[src/rtl/bram1_scan_ctrl_l7.sv]
// bram1_scan_ctrl_l7: layer-7 BRAM1 address sequencer.
// Walks LD0/LD1/RD/SH/OUT raster phases, then drains the x/y delay line.
module bram1_scan_ctrl_l7 #(
  parameter int DIM = 16,
  parameter int DLY = 5
) (
  input  logic       clk,
  input  logic       rst_n,
  input  logic       start,
  input  logic       en,
  output logic [4:0] x,
  output logic [4:0] y,
  output logic [4:0] x_Reg5,
  output logic [4:0] y_Reg5,
  output logic [2:0] u,
  output logic [1:0] k,
  output logic [1:0] z,
  output logic       L_zero,
  output logic       valid,
  output logic       busy,
  output logic       done
);
  localparam logic [4:0] LAST = 5'(DIM - 1);
  localparam int DW = $clog2(DLY + 1);
  localparam logic [DW-1:0] DEND = DW'(DLY);

  typedef enum logic [2:0] {
    IDLE, LD0, LD1, RD, SH, OUT, DRAIN
  } st_t;

  st_t st, st_n;
  logic [4:0] x_n, y_n, xa, ya;
  logic [1:0] k_n, z_n;
  logic [DW-1:0] dc, dc_n;
  logic last, clr;
  logic [9:0] sr [DLY];

  always_comb begin
    last = (x == LAST) && (y == LAST);
    ya = (y == LAST) ? 5'd0 : y + 5'd1;
    xa = x;
    if (y == LAST)
      xa = (x == LAST) ? 5'd0 : x + 5'd1;
  end

  always_comb begin
    st_n = st;
    x_n = x;
    y_n = y;
    k_n = k;
    z_n = z;
    dc_n = dc;
    clr = 1'b0;
    if (en) begin
      unique case (st)
        IDLE: if (start) begin
          st_n = LD0;
          x_n = '0;
          y_n = '0;
          k_n = '0;
          z_n = '0;
          dc_n = '0;
          clr = 1'b1;
        end
        LD0, LD1, RD: begin
          x_n = xa;
          y_n = ya;
          if (last) begin
            if (st == LD0) st_n = LD1;
            else if (st == LD1) st_n = RD;
            else begin
              st_n = SH;
              k_n = 2'd1;
            end
          end
        end
        SH: begin
          if (k == 2'd3) begin
            x_n = xa;
            y_n = ya;
            k_n = 2'd1;
            if (last) begin
              st_n = OUT;
              k_n = 2'd0;
              z_n = 2'd0;
            end
          end else begin
            k_n = k + 2'd1;
          end
        end
        OUT: begin
          if (z == 2'd2) begin
            if (last) begin
              st_n = DRAIN;
              dc_n = '0;
            end else begin
              x_n = xa;
              y_n = ya;
              z_n = 2'd0;
            end
          end else begin
            z_n = z + 2'd1;
          end
        end
        DRAIN: begin
          // final count is the done cycle, still outside IDLE
          if (dc == DEND) begin
            st_n = IDLE;
            x_n = '0;
            y_n = '0;
            z_n = '0;
            dc_n = '0;
          end else begin
            dc_n = dc + 1'b1;
          end
        end
        default: st_n = IDLE;
      endcase
    end
  end

  always_ff @(posedge clk or negedge rst_n) begin
    if (!rst_n) st <= IDLE;
    else st <= st_n;
  end

  always_ff @(posedge clk or negedge rst_n) begin
    if (!rst_n) begin
      x <= '0;
      y <= '0;
      k <= '0;
      z <= '0;
      dc <= '0;
    end else begin
      x <= x_n;
      y <= y_n;
      k <= k_n;
      z <= z_n;
      dc <= dc_n;
    end
  end

  always_ff @(posedge clk or negedge rst_n) begin
    if (!rst_n) begin
      for (int i = 0; i < DLY; i++) sr[i] <= '0;
    end else if (clr) begin
      for (int i = 0; i < DLY; i++) sr[i] <= '0;
    end else if (en) begin
      sr[0] <= {x, y};
      for (int i = 1; i < DLY; i++) sr[i] <= sr[i-1];
    end
  end

  assign x_Reg5 = sr[DLY-1][9:5];
  assign y_Reg5 = sr[DLY-1][4:0];

  always_comb begin
    u = 3'd0;
    L_zero = 1'b0;
    valid = 1'b0;
    unique case (st)
      IDLE: u = 3'd0;
      LD0: valid = en;
      LD1: begin
        L_zero = 1'b1;
        valid = en;
      end
      RD: begin
        u = 3'd2;
        valid = en;
      end
      SH: begin
        u = 3'd3;
        valid = en;
      end
      OUT: begin
        u = 3'd4;
        valid = en;
      end
      DRAIN: u = 3'd4;
      default: u = 3'd0;
    endcase
    done = en && (st == DRAIN) && (dc == DEND);
    busy = (st != IDLE) && !done;
  end
endmodule

[config.mk]
export PLATFORM = asap7
export DESIGN_NAME = bram1_scan_ctrl_l7
export DESIGN_NICKNAME = d
export VERILOG_FILES = /design/src/rtl/bram1_scan_ctrl_l7.sv
export SDC_FILE = /design/constraint.sdc
export NUM_CORES = 1
export LEC_CHECK = 0
export BUFFER_PORTS_ARGS = -buffer_cell BUFx2_ASAP7_75t_R
export CAP_MARGIN = 20
export CORE_UTILIZATION = 50
export CORNER = TC
export DETAILED_ROUTE_END_ITERATION = 10
export GPL_TIMING_DRIVEN = 0
export PLACE_DENSITY = 0.71
export RECOVER_POWER = 100
export SLEW_MARGIN = 25
export SYNTH_ARGS = -nofsm -noshare
export SYNTH_HDL_FRONTEND = slang
export SYNTH_SLANG_ARGS = --single-unit
[constraint.sdc]
# times in ps, capacitances in fF
create_clock -name clk -period 350 [get_ports clk]
set_input_delay 35 -clock clk [delete_from_list [all_inputs] [get_ports clk]]
set_output_delay 35 -clock clk [all_outputs]
set_load 1 [all_outputs]
Yosys cells after proc, flatten, opt, wreduce, memory -nomap -nowiden:

Index checks and enable logic that the tools add are counted.

* memory bits (read-only): 0
* latch bits: 0
* register bits: 70
* RAM bits: 0
* memories: 0

* $lt $le $gt $ge: 0
* divide/modulo/power cells: 0
* add/subtract/negate cells: 5
* shift-type cells: 0
* reduce and logical (&&, ||, !) cells: 20
* bitwise operators: 0
* multiply operators: 0
* muxes and demuxes: 49
* equal/unequal tests: 22

Operators with widths (count)
* 50-bit 2-to-1 mux: 2
* 5-bit 2-to-1 mux: 11
* 5-bit case mux with 5 select lines: 2
* 3-bit 2-to-1 mux: 13
* 2-bit 2-to-1 mux: 10
* 2-bit inequality test (second input constant): 10
* 3-bit case mux with 3 select lines: 2
* 3-bit case mux with 5 select lines: 1
* 7-bit AND reduction: 2
* 3-bit equality test (second input constant): 4
* 5-bit by 1-bit adder with 5-bit output (second input constant): 2
* 5-bit by 4-bit equality test with 1-bit output (second input constant): 2
* 3-bit nonzero test: 3
* 2-bit case mux with 4 select lines: 1
* 8-bit AND reduction: 1
* 3-bit by 2-bit equality test with 1-bit output (second input constant): 2
* 1-bit 2-to-1 mux: 6
* 2-bit case mux with 3 select lines: 1
* 6-bit AND reduction: 1
* 5-bit AND reduction: 1
* 5-bit nonzero test: 1
* 5-bit OR reduction: 1
* 2-bit by 1-bit adder with 2-bit output (second input constant): 2
* 2-bit equality test (second input constant): 2
* 10 further kinds: 13

Longest topological paths before layout:

Gate-level depths: netlist (run 1).

* word-level depth: 6
* gate-level depth with buffers: 7
* mapped depth without buffers: 6

Worst setup path before layout (run 1):

OpenSTA, ideal clock, no wires.

* kind: register -> register
* from: register st[0]
* to: register y[3]
* clock period less this slack: 308.5 ps
* cell stages (with the launch flop): 8
* required time: 322.0 ps
* arrival time: 280.5 ps
* slack: 41.5 ps
* cell sequence: DFFASRHQNx1 -> NAND2x2 -> OR2x2 -> INVx2 -> AO221x2 -> BUFx6f -> OR5x1 -> AOI22x1

* word-level cells in the longest chain between the ends: 4
* elaborated cells between the ends (all ways): 16
* classes of those cells: eq/ne: 11; mux: 1; reduce/logical: 4

RTL lines
* from (decl): RTL line 31 `st_t st, st_n;`
* from (signal assigned): RTL line 124 `else st <= st_n;`
* 3-bit by 1-bit equality test with 1-bit output or 3-bit by 2-bit equality test with 1-bit output (tied branches): RTL line 55 `unique case (st)`
* 3-bit OR reduction: RTL line 55
* 5-bit nonzero test (no line)
* 7-bit AND reduction (no line)
* to (signal assigned): RTL line 136 `y <= y_n;`
* to (decl): RTL line 12 `output logic [4:0] y,`

Parallel ways exist; a longest one is shown, timed or not.
A chain may end at the register's enable or synchronous reset.

Final worst setup path (run 1):

Same ends and word-level chain as after synthesis.

==> flow_summary_export.csv, run 1 <==
group,metric,value,unit
floorplan,start_util,51.1,%
route,vias_per_cell,6.71,
global_route,grt_overflow,0,
sta,clock-skew-final,5.73,ps
pwr,p_int,612,uW
placed_design,dpl.cell_count,558,
floorplan,ios,35,
clocking,clock-sinks,70,
clocking,tritoncts,"built",
clocking,root_buffer,"BUFx2",
sta,maxSlewViolCount,0,
pwr,power_density,15000,nW/um^2
floorplan,die_area,155,um^2
global_route,grt_max_degree,71,
yosys,synthDistinctLibCells,36,
placed_design,place.detailed.hpwl,726,um
route,via_count,3897,
sta,fmax,2.94,GHz
route,drt_iter0_drc,118,
placed_design,port_buffers,34,
sta,post-route-min-period,341,ps
min_path,min_path_type,"in2reg",
pwr,p_seq_share,37.3,%
setup_path,criticalPathCategory,"reg2reg",
yosys,yosys.area.top_type,"DFFASRHQNx1",
yosys,synth.top_cell.area_share,48.5,%
min_path,hold_path_depth,4,
pwr,power_frac_comb,46.8,%
yosys,synth.most_common_cell,"DFFASRHQNx1",
route,route.detailed.drc,0,
global_route,grt_pass1_wl,1660,um
pwr,ir_worst_vdd,6.64,mV
status,status,"completed",
sta,rsz0062_at_grt,"no",
yosys,netlist_instances,379,
yosys,synthTopCellsByCount,"DFFASRHQNx1, NAND2x1, INVx1, OA211x2, BUFx2",
sta,hold_viol,0,
setup_path,crit_required,394,ps
setup_path,reg2reg_depth,8,
setup_path,startpoint_type,"register",
sta,setup_tns,0,ps
cells_and_area,syn_to_final_growth,17.9,%
yosys,ys_ff_latch,70,
sta,fin_ws,9.48,ps
cells_and_area,fillers,594,
route,finalWirelength,1040,um
placed_design,place_ws,24.6,ps
yosys,async_reset_ff_share,100,%
yosys,synthTopCellsByArea,"DFFASRHQNx1, OA211x2, NAND2x1",
floorplan,die_y,12.5,um
pwr,switching_power,352,uW
clocking,htreeDepth,3,
pwr,p_clk_share,15.9,%
sta,finalSetupViolCount,0,
yosys,yosysSeqAreaShare,48.5,%
route,final_antenna_net_count,0,
clocking,clock_path_buffers,2,
cells_and_area,final-instance-count-excl-fill,581,
pwr,p_leak,40.5,nW
cells_and_area,fin_nets,505,
pwr,p_sw_share,36.5,%
route,detail_route.wl_per_cell,1.78,um
yosys,ys_warn_count,1,
yosys,syn_area_per_cell,0.144,um^2
clocking,clkLatencyLatePin,64,ps
sta,slew_headroom,52.9,%
clocking,cts_buffers,9,
floorplan,rows,38,
cells_and_area,num_antenna_cells,0,
yosys,synth_top_flop_cell,"DFFASRHQNx1",
run,max_cap_viol_count,0,
setup_path,cp-end-kind,"register",
global_route,grt_use_total,8.46,%
floorplan,core_area,107,um^2
yosys,syn_area,54.7,um^2
sta,period_share,97.3,%
route,first_pass_iters,4,
pwr,power,964,uW
placed_design,gp_congestion,0.534,
setup_path,critPathMaxFanout,10,
sta,tightest_slew,151,ps
global_route,grt_pass1_vias,3455,
floorplan,die_w,12.5,um
setup_path,arrival,384,ps
cells_and_area,drive_gt1_share,35.4,%
clocking,clk_pin_slew,35,ps
## per-stage QoR
stage / instance area [um^2] / utilization (%) / hold slack [ps]
6_report: 64.5 / 60.3 / 10.3
5_1_grt: 64.5 / 60.3 / 7.01
4_1_cts: 64.2 / 60.1 / 8.78
3_5_place_dp: 62.4 / 58.4 / 62.3
3_3_place_gp: 62.4 / 58.3 / 62.2
2_1_floorplan: 57.7 / - / 13.8
## final cells by class
class	instances	area, um^2	area share (%)
inverter	55	2.42	3.75
clock buffer	13	1.41	2.19
clock inverter	2	0.146	0.226
timing repair buffer	42	3.09	4.79
tie	70	3.06	4.75
tap	76	2.22	3.44
buffer	34	2.60	4.03
multi-input combinational	219	23.0	35.7
sequential	70	26.5	41.2
## registers in the layout, indices dropped and copies added, names as in the netlist
| name | flops |
|---|---|
| x | 5 |
| st | 3 |
| z | 2 |
| x_Reg5 | 5 |
| y | 5 |
| k | 2 |
| dc | 3 |
| sr | 40 |
| y_Reg5 | 5 |
## final timing paths
check                             startpoint  slack, ps                 end
setup / recovery           st[0]$_DFFE_PN0P_          9    y[3]$_DFFE_PN0P_
max in group asynchronous              rst_n        192   dc[1]$_DFFE_PN0P_
min in group asynchronous              rst_n         16  sr[41]$_DFFE_PN0P_
hold / removal                         start         10    k[0]$_DFFE_PN0P_
hold reg to reg             x[4]$_DFFE_PN0P_         58    x[4]$_DFFE_PN0P_
setup reg to reg           st[0]$_DFFE_PN0P_          9    y[3]$_DFFE_PN0P_
## repair_timing
| action | in CTS | in global routing |
|---|---|---|
| endpoints found under the hold margin | 0 | 37 |
| setup buffers | 3 | 0 |
| endpoints found under the setup margin | 1 | 1 |
| resized for setup | 0 | 1 |
| hold buffers | 0 | 3 |
## critical path, cell delays in order (launching register included)
cell         delay, ps
DFFASRHQNx1         74
BUFx2               32
NAND2x2             18
OR2x2               31
INVx2               13
AO221x2             49
BUFx3               36
OR5x1               49
AOI22x1             16
## cell usage in the layout, fill, tap and decap left out, types with 3 or more instances in the layout
cell	Yosys	final
TIEHIx1	1	70
AO32x1	8	8
OR2x2	6	6
OR3x1	7	7
AOI21x1	5	5
INVx1	53	54
NOR2x1	12	12
OA31x2	3	3
AND2x2	14	14
OAI21x1	5	5
OA21x2	5	5
AO21x1	6	6
NAND2x1	55	55
DFFASRHQNx1	70	70
BUFx2	30	79
OR5x1	6	6
AND3x1	6	6
OA211x2	52	52
AND4x1	4	4
BUFx3	2	5
OR4x1	10	11
## kinds of logic after synthesis
| group | Yosys count | share of synthesized area [%] |
|---|---|---|
| buffers and inverters | 89 | 9.31 |
| XOR/XNOR | 1 | 0.293 |
| AO/OA/AOI/OAI | 92 | 20.3 |
| AND/OR/NAND/NOR | 126 | 21.5 |
| flip-flops | 70 | 48.5 |
| other | 1 | 0.0800 |
## power by group through the flow
stage | combinational, mW | clock, mW | sequential [mW]
after global routing | 0.476 | 0.162 | 0.364
after floorplan | 0.364 | 0 | 0.363
after detailed placement | 0.441 | 0 | 0.369
final | 0.451 | 0.153 | 0.360
after global placement | 0.437 | 0 | 0.368
after CTS | 0.452 | 0.154 | 0.360
## layer usage
layer / vias to the layer above / wire length (um) / GRT usage (%)
M6: 0 / 0 / 0
M1: 1462 / - / -
M4: 34 / 97 / 2.02
M3: 234 / 501 / 16.5
M5: 0 / 34 / 2.95
M7: - / 0 / 0
M2: 2167 / 402 / 20.3
No activity file was read; power rests on OpenSTA's default activity.
==> inputs of run 2 (changes only) <==
Settings changed: PLACE_DENSITY 0.71 to 0.69, RECOVER_POWER 100 to 50.
==> flow_summary_export.csv, run 2 (synthesis gave the netlist of run 1 again) <==
group,metric,value,unit
sta,hold_viol,0,
setup_path,rr_startpoint,"st[1]$_DFFE_PN0P_",
pwr,p_leak,41.1,nW
sta,clock-skew-final,5.63,ps
sta,setup_tns,0,ps
sta,slew_headroom,64.8,%
sta,fmax,3.02,GHz
min_path,min_path_type,"in2reg",
route,finalWirelength,1020,um
setup_path,reg2reg_to,"y[3]$_DFFE_PN0P_",
route,first_pass_iters,4,
cells_and_area,num_antenna_cells,0,
sta,period_share,94.6,%
cells_and_area,final-instance-count-excl-fill,581,
sta,rsz0062_at_grt,"no",
clocking,htreeDepth,3,
cells_and_area,multi_input_area,23.0,um^2
clocking,tritoncts,"built",
global_route,grt_pass1_vias,3439,
floorplan,die_area,155,um^2
placed_design,port_buffers,34,
route,vias_per_cell,6.80,
route,via_count,3950,
route,wl_m4,87,um
cells_and_area,syn_to_final_growth,18.5,%
global_route,grt_most_used_layer,"M2",
global_route,grt_overflow,0,
cells_and_area,fin_nets,505,
global_route,grt_use_m3,16.1,%
global_route,grtUsagem2,20.2,%
route,wl_m3,494,um
setup_path,startpoint_type,"register",
global_route,grt_max_degree,71,
floorplan,die_w,12.5,um
route,detail_route.wl_per_cell,1.76,um
placed_design,place_ws,24.8,ps
floorplan,rows,38,
floorplan,die_y,12.5,um
pwr,power_density,15200,nW/um^2
clocking,cts_buffers,9,
route,drt_iter0_drc,169,
status,status,"completed",
global_route,grt_pass1_wl,1640,um
floorplan,start_util,51.1,%
setup_path,startpoint,"st[1]$_DFFE_PN0P_",
global_route,gr-usage-m4,1.94,%
sta,maxSlewViolCount,0,
clocking,clkLatencyLatePin,64,ps
sta,hold_slack,11.9,ps
setup_path,critPathMaxFanout,10,
placed_design,placed_area,62.4,um^2
setup_path,crit_end,"y[3]$_DFFE_PN0P_",
pwr,ir_worst_vdd,6.89,mV
placed_design,dpl.cell_count,558,
cells_and_area,drive_gt1_share,35.6,%
floorplan,core_area,107,um^2
setup_path,criticalPathCategory,"reg2reg",
clocking,clock_path_buffers,2,
setup_path,reg2reg_depth,8,
global_route,grt_use_total,8.35,%
route,final_antenna_net_count,0,
setup_path,ff2ff_setup_slack,19,ps
sta,post-route-min-period,331,ps
sta,finalSetupViolCount,0,
route,route.detailed.drc,0,
placed_design,gp_congestion,0.531,
cells_and_area,regMostFlops,"sr",
setup_path,arrival,375,ps
sta,tightest_slew,113,ps
cells_and_area,final_cell_area,64.8,um^2
placed_design,place.detailed.hpwl,713,um
floorplan,ios,35,
setup_path,crit_required,394,ps
cells_and_area,largest_register_ff_count,40,
run,max_cap_viol_count,0,
clocking,clock-sinks,70,
cells_and_area,most-common-layout-cells,"BUFx2, DFFASRHQNx1, TIEHIx1",
route,m2_length,411,um
cells_and_area,ff_latch_area,26.5,um^2
sta,fin_ws,18.9,ps
clocking,clk_pin_slew,33,ps
clocking,root_buffer,"BUFx2",
cells_and_area,layout_commonest_cell,"BUFx2",
cells_and_area,fillers,582,
setup_path,cp-end-kind,"register",
-- run 2: per-layer routing --
metal | vias to the layer above | part of all wire, %
M3 | 212 | 48
M5 | 0 | 3.0
M7 | - | 0
M6 | 0 | 0
M2 | 2242 | 40
M4 | 33 | 8.5
M1 | 1463 | -
-- run 2: area by class of cell --
| cell class | count | share of cell area (%) |
|---|---|---|
| plain buffers | 34 | 4.21 |
| clock buffers | 14 | 2.54 |
| clock inverters | 1 | 0.113 |
| inverters | 55 | 3.74 |
| multi-input cells | 219 | 35.5 |
| flip-flops and latches | 70 | 41.0 |
| well taps | 76 | 3.42 |
| tie cells | 70 | 4.73 |
| repair buffers | 42 | 4.79 |
-- run 2: how the worst min path moves through the flow --
| stage | startpoint | endpoint | depth (start not counted) |
|---|---|---|---|
| detailed placement | x[4]$_DFFE_PN0P_ | x[4]$_DFFE_PN0P_ | 1 |
| CTS | rst_n | sr[41]$_DFFE_PN0P_ | 1 |
| floorplan | rst_n | dc[0]$_DFFE_PN0P_ | 0 |
| global route | start | k[0]$_DFFE_PN0P_ | 4 |
| global placement | y[4]$_DFFE_PN0P_ | y[4]$_DFFE_PN0P_ | 1 |
| finish | start | k[0]$_DFFE_PN0P_ | 4 |
-- run 2: per-stage QoR --
stage                     utilization [%]  power, mW
after floorplan                         -      0.726
after global placement               58.3      0.805
after detailed placement             58.4      0.809
after CTS                            60.1      0.976
after global routing                 60.6       1.02
final                                60.6      0.982
-- run 2: worst max-delay path, stage by stage, from the launching register on --
cell,delay [ps]
DFFASRHQNx1,78
BUFx3,30
NAND2x2,15
OR2x2,28
INVx2,13
AO221x2,49
BUFx6f,30
OR5x1,48
AOI22x1,16
-- run 2: power breakdown --
part           switching, mW  internal [mW]
logic                  0.221          0.237
registers             0.0488          0.309
clock network         0.0818         0.0840
total                  0.352          0.630
-- run 2: repair_timing --
action / in CTS / in global routing
setup buffers: 2 / 1
setup endpoints to repair: 1 / 1
hold buffers: 0 / 3
hold endpoints to repair: 0 / 23
resized for setup: 0 / 2
cloned: 0 / 0
==> inputs of run 3 (changes only) <==
--- a/config.mk
+++ b/config.mk
@@ -12,5 +12,5 @@
 export DETAILED_ROUTE_END_ITERATION = 10
 export GPL_TIMING_DRIVEN = 0
-export PLACE_DENSITY = 0.69
+export PLACE_DENSITY_LB_ADDON = 0.2
 export RECOVER_POWER = 50
 export SLEW_MARGIN = 25
==> constraint.sdc (replaced) <==
# times in ps, capacitances in fF
create_clock -name clk -period 350 [get_ports clk]
set_input_delay 0 -clock clk [delete_from_list [all_inputs] [get_ports clk]]
set_output_delay 0 -clock clk [all_outputs]
set_load 1 [all_outputs]
==> flow_summary_export.csv, run 3 (synthesis gave the netlist of run 1 again) <==
group,metric,value,unit
setup_path,startpoint_type,"register",
cells_and_area,fillers,620,
sta,slew_headroom,2.71,%
cells_and_area,syn_to_final_growth,17.6,%
min_path,hold_path_depth,5,
min_path,whs_endpoint,"k[1]$_DFFE_PN0P_",
sta,tightest_slew,311,ps
min_path,min_path_type,"in2reg",
setup_path,path_buf_inv,2,
clocking,htreeDepth,3,
setup_path,rr_startpoint,"st[0]$_DFFE_PN0P_",
sta,setup_tns,0,ps
placed_design,place.detailed.hpwl,719,um
setup_path,ff2ff_setup_slack,18,ps
route,drt_iter0_drc,102,
placed_design,gp_congestion,0.536,
setup_path,arrival,378,ps
cells_and_area,drive_gt1_share,35.4,%
pwr,power_density,14800,nW/um^2
cells_and_area,largest_register_ff_count,40,
setup_path,criticalPathCategory,"reg2reg",
floorplan,die_y,12.5,um
sta,hold_viol,0,
status,status,"completed",
floorplan,die_area,155,um^2
global_route,grt_pass1_wl,1680,um
setup_path,reg2reg_depth,7,
setup_path,crit_required,396,ps
pwr,p_seq_share,37.8,%
floorplan,ios,35,
global_route,grt_overflow,0,
route,detail_route.wl_per_cell,1.76,um
clocking,clkLatencyLatePin,66,ps
setup_path,cpMaxStageDelayCell,"DFFASRHQNx1",
cells_and_area,num_antenna_cells,0,
sta,maxSlewViolCount,0,
sta,fmax,3.01,GHz
clocking,tritoncts,"built",
pwr,p_int,603,uW
route,final_antenna_net_count,0,
setup_path,cp-end-kind,"register",
pwr,p_leak,40.4,nW
route,finalWirelength,1020,um
floorplan,die_w,12.5,um
setup_path,cp_top_family,"simple AND/OR/NAND/NOR gates",
setup_path,max_stage_delay,89,ps
route,route.detailed.drc,0,
sta,rsz0062_at_grt,"no",
floorplan,core_area,107,um^2
cells_and_area,regMostFlops,"sr",
pwr,ir_worst_vdd,6.06,mV
clocking,clock-sinks,70,
sta,period_share,94.8,%
cells_and_area,fin_nets,504,
clocking,root_buffer,"BUFx2",
route,via_count,3879,
run,max_cap_viol_count,0,
setup_path,critPathMaxFanout,10,
clocking,clock_path_buffers,2,
cells_and_area,layout_commonest_cell,"BUFx2",
min_path,hp-start,"en",
cells_and_area,most-common-layout-cells,"BUFx2, DFFASRHQNx1, TIEHIx1",
sta,finalSetupViolCount,0,
route,first_pass_iters,4,
pwr,p_clk_share,15.4,%
setup_path,reg2reg_to,"y[3]$_DFFE_PN0P_",
sta,post-route-min-period,332,ps
global_route,grt_use_total,8.46,%
placed_design,dpl.cell_count,558,
placed_design,port_buffers,34,
global_route,grt_max_degree,71,
pwr,power_frac_comb,46.8,%
setup_path,cp_cell_sequence,"NAND2x2 > OR2x2 > INVx2 > AO221x2 > BUFx6f > OR5x1 > AOI22x1",
pwr,switching_power,351,uW
clocking,cts_buffers,9,
global_route,grt_pass1_vias,3513,
cells_and_area,final-instance-count-excl-fill,579,
sta,clock-skew-final,5.97,ps
floorplan,rows,38,
route,vias_per_cell,6.70,
pwr,p_sw_share,36.8,%
clocking,clk_pin_slew,35,ps
floorplan,start_util,51.1,%
run 3: changes by cell type in the layout (fill, tap and decap cells not counted), sizes merged:
cell,change
BUF,-3
INV,+1
run 3: layout make-up:
cell class,instances,area [um^2],share of cell area (%)
sequential,70,26.5,41.3
multi-input combinational,219,23.0,35.8
tie,70,3.06,4.76
timing repair buffer,41,2.99,4.65
buffer,34,2.65,4.13
inverter,55,2.42,3.76
tap,76,2.22,3.45
clock buffer,12,1.27,1.97
clock inverter,2,0.160,0.249
run 3: per-layer routing:
layer,wire length [um],vias to the layer above,GRT usage (%)
M6,0,0,0
M5,31,2,2.92
M2,394,2169,19.9
M3,491,220,16.2
M1,-,1459,-
M7,0,-,0
M4,102,29,2.80
run 3: power groups by stage:
stage	Clock [mW]	Sequential (mW)	Combinational [mW]
after global routing	0.156	0.366	0.469
after CTS	0.148	0.361	0.447
after detailed placement	0	0.369	0.441
after global placement	0	0.367	0.437
final	0.147	0.361	0.446
after floorplan	0	0.363	0.364
run 3: worst min-delay path: cells and delay by family:
family | cells | cell delay (ps)
simple gates | 1 | 19
buf+inv | 2 | 37
compound gates | 2 | 34
run 3: worst max path at each step:
stage                            end  cells past startpoint  slack, ps               from
detailed placement  y[3]$_DFFE_PN0P_                      7         26  st[0]$_DFFE_PN0P_
finish              y[3]$_DFFE_PN0P_                      7         18  st[0]$_DFFE_PN0P_
global route        y[3]$_DFFE_PN0P_                      7         14  st[0]$_DFFE_PN0P_
floorplan           y[3]$_DFFE_PN0P_                      7         41  st[0]$_DFFE_PN0P_
CTS                 y[3]$_DFFE_PN0P_                      7         21  st[0]$_DFFE_PN0P_
global placement    y[3]$_DFFE_PN0P_                      7         26  st[0]$_DFFE_PN0P_
run 3: per-stage QoR:
stage / total power, mW / worst slack, ps / area [um^2] / utilization [%] / hold WS (ps)
6_report: 0.954 / 18.3 / 64.3 / 60.1 / 4.29
4_1_cts: 0.956 / 20.8 / 64.4 / 60.3 / 1.35
3_3_place_gp: 0.804 / 25.8 / 62.4 / 58.3 / 50.5
3_5_place_dp: 0.810 / 25.7 / 62.4 / 58.4 / 47.3
2_1_floorplan: 0.726 / 41.5 / 57.7 / - / -21.2
5_1_grt: 0.991 / 13.8 / 64.3 / 60.1 / 1.33
run 3: repair_timing:
item,in CTS,in global routing
endpoints found under the hold margin,72,0
setup buffers,0,0
endpoints found under the setup margin,0,0
hold buffers,7,0
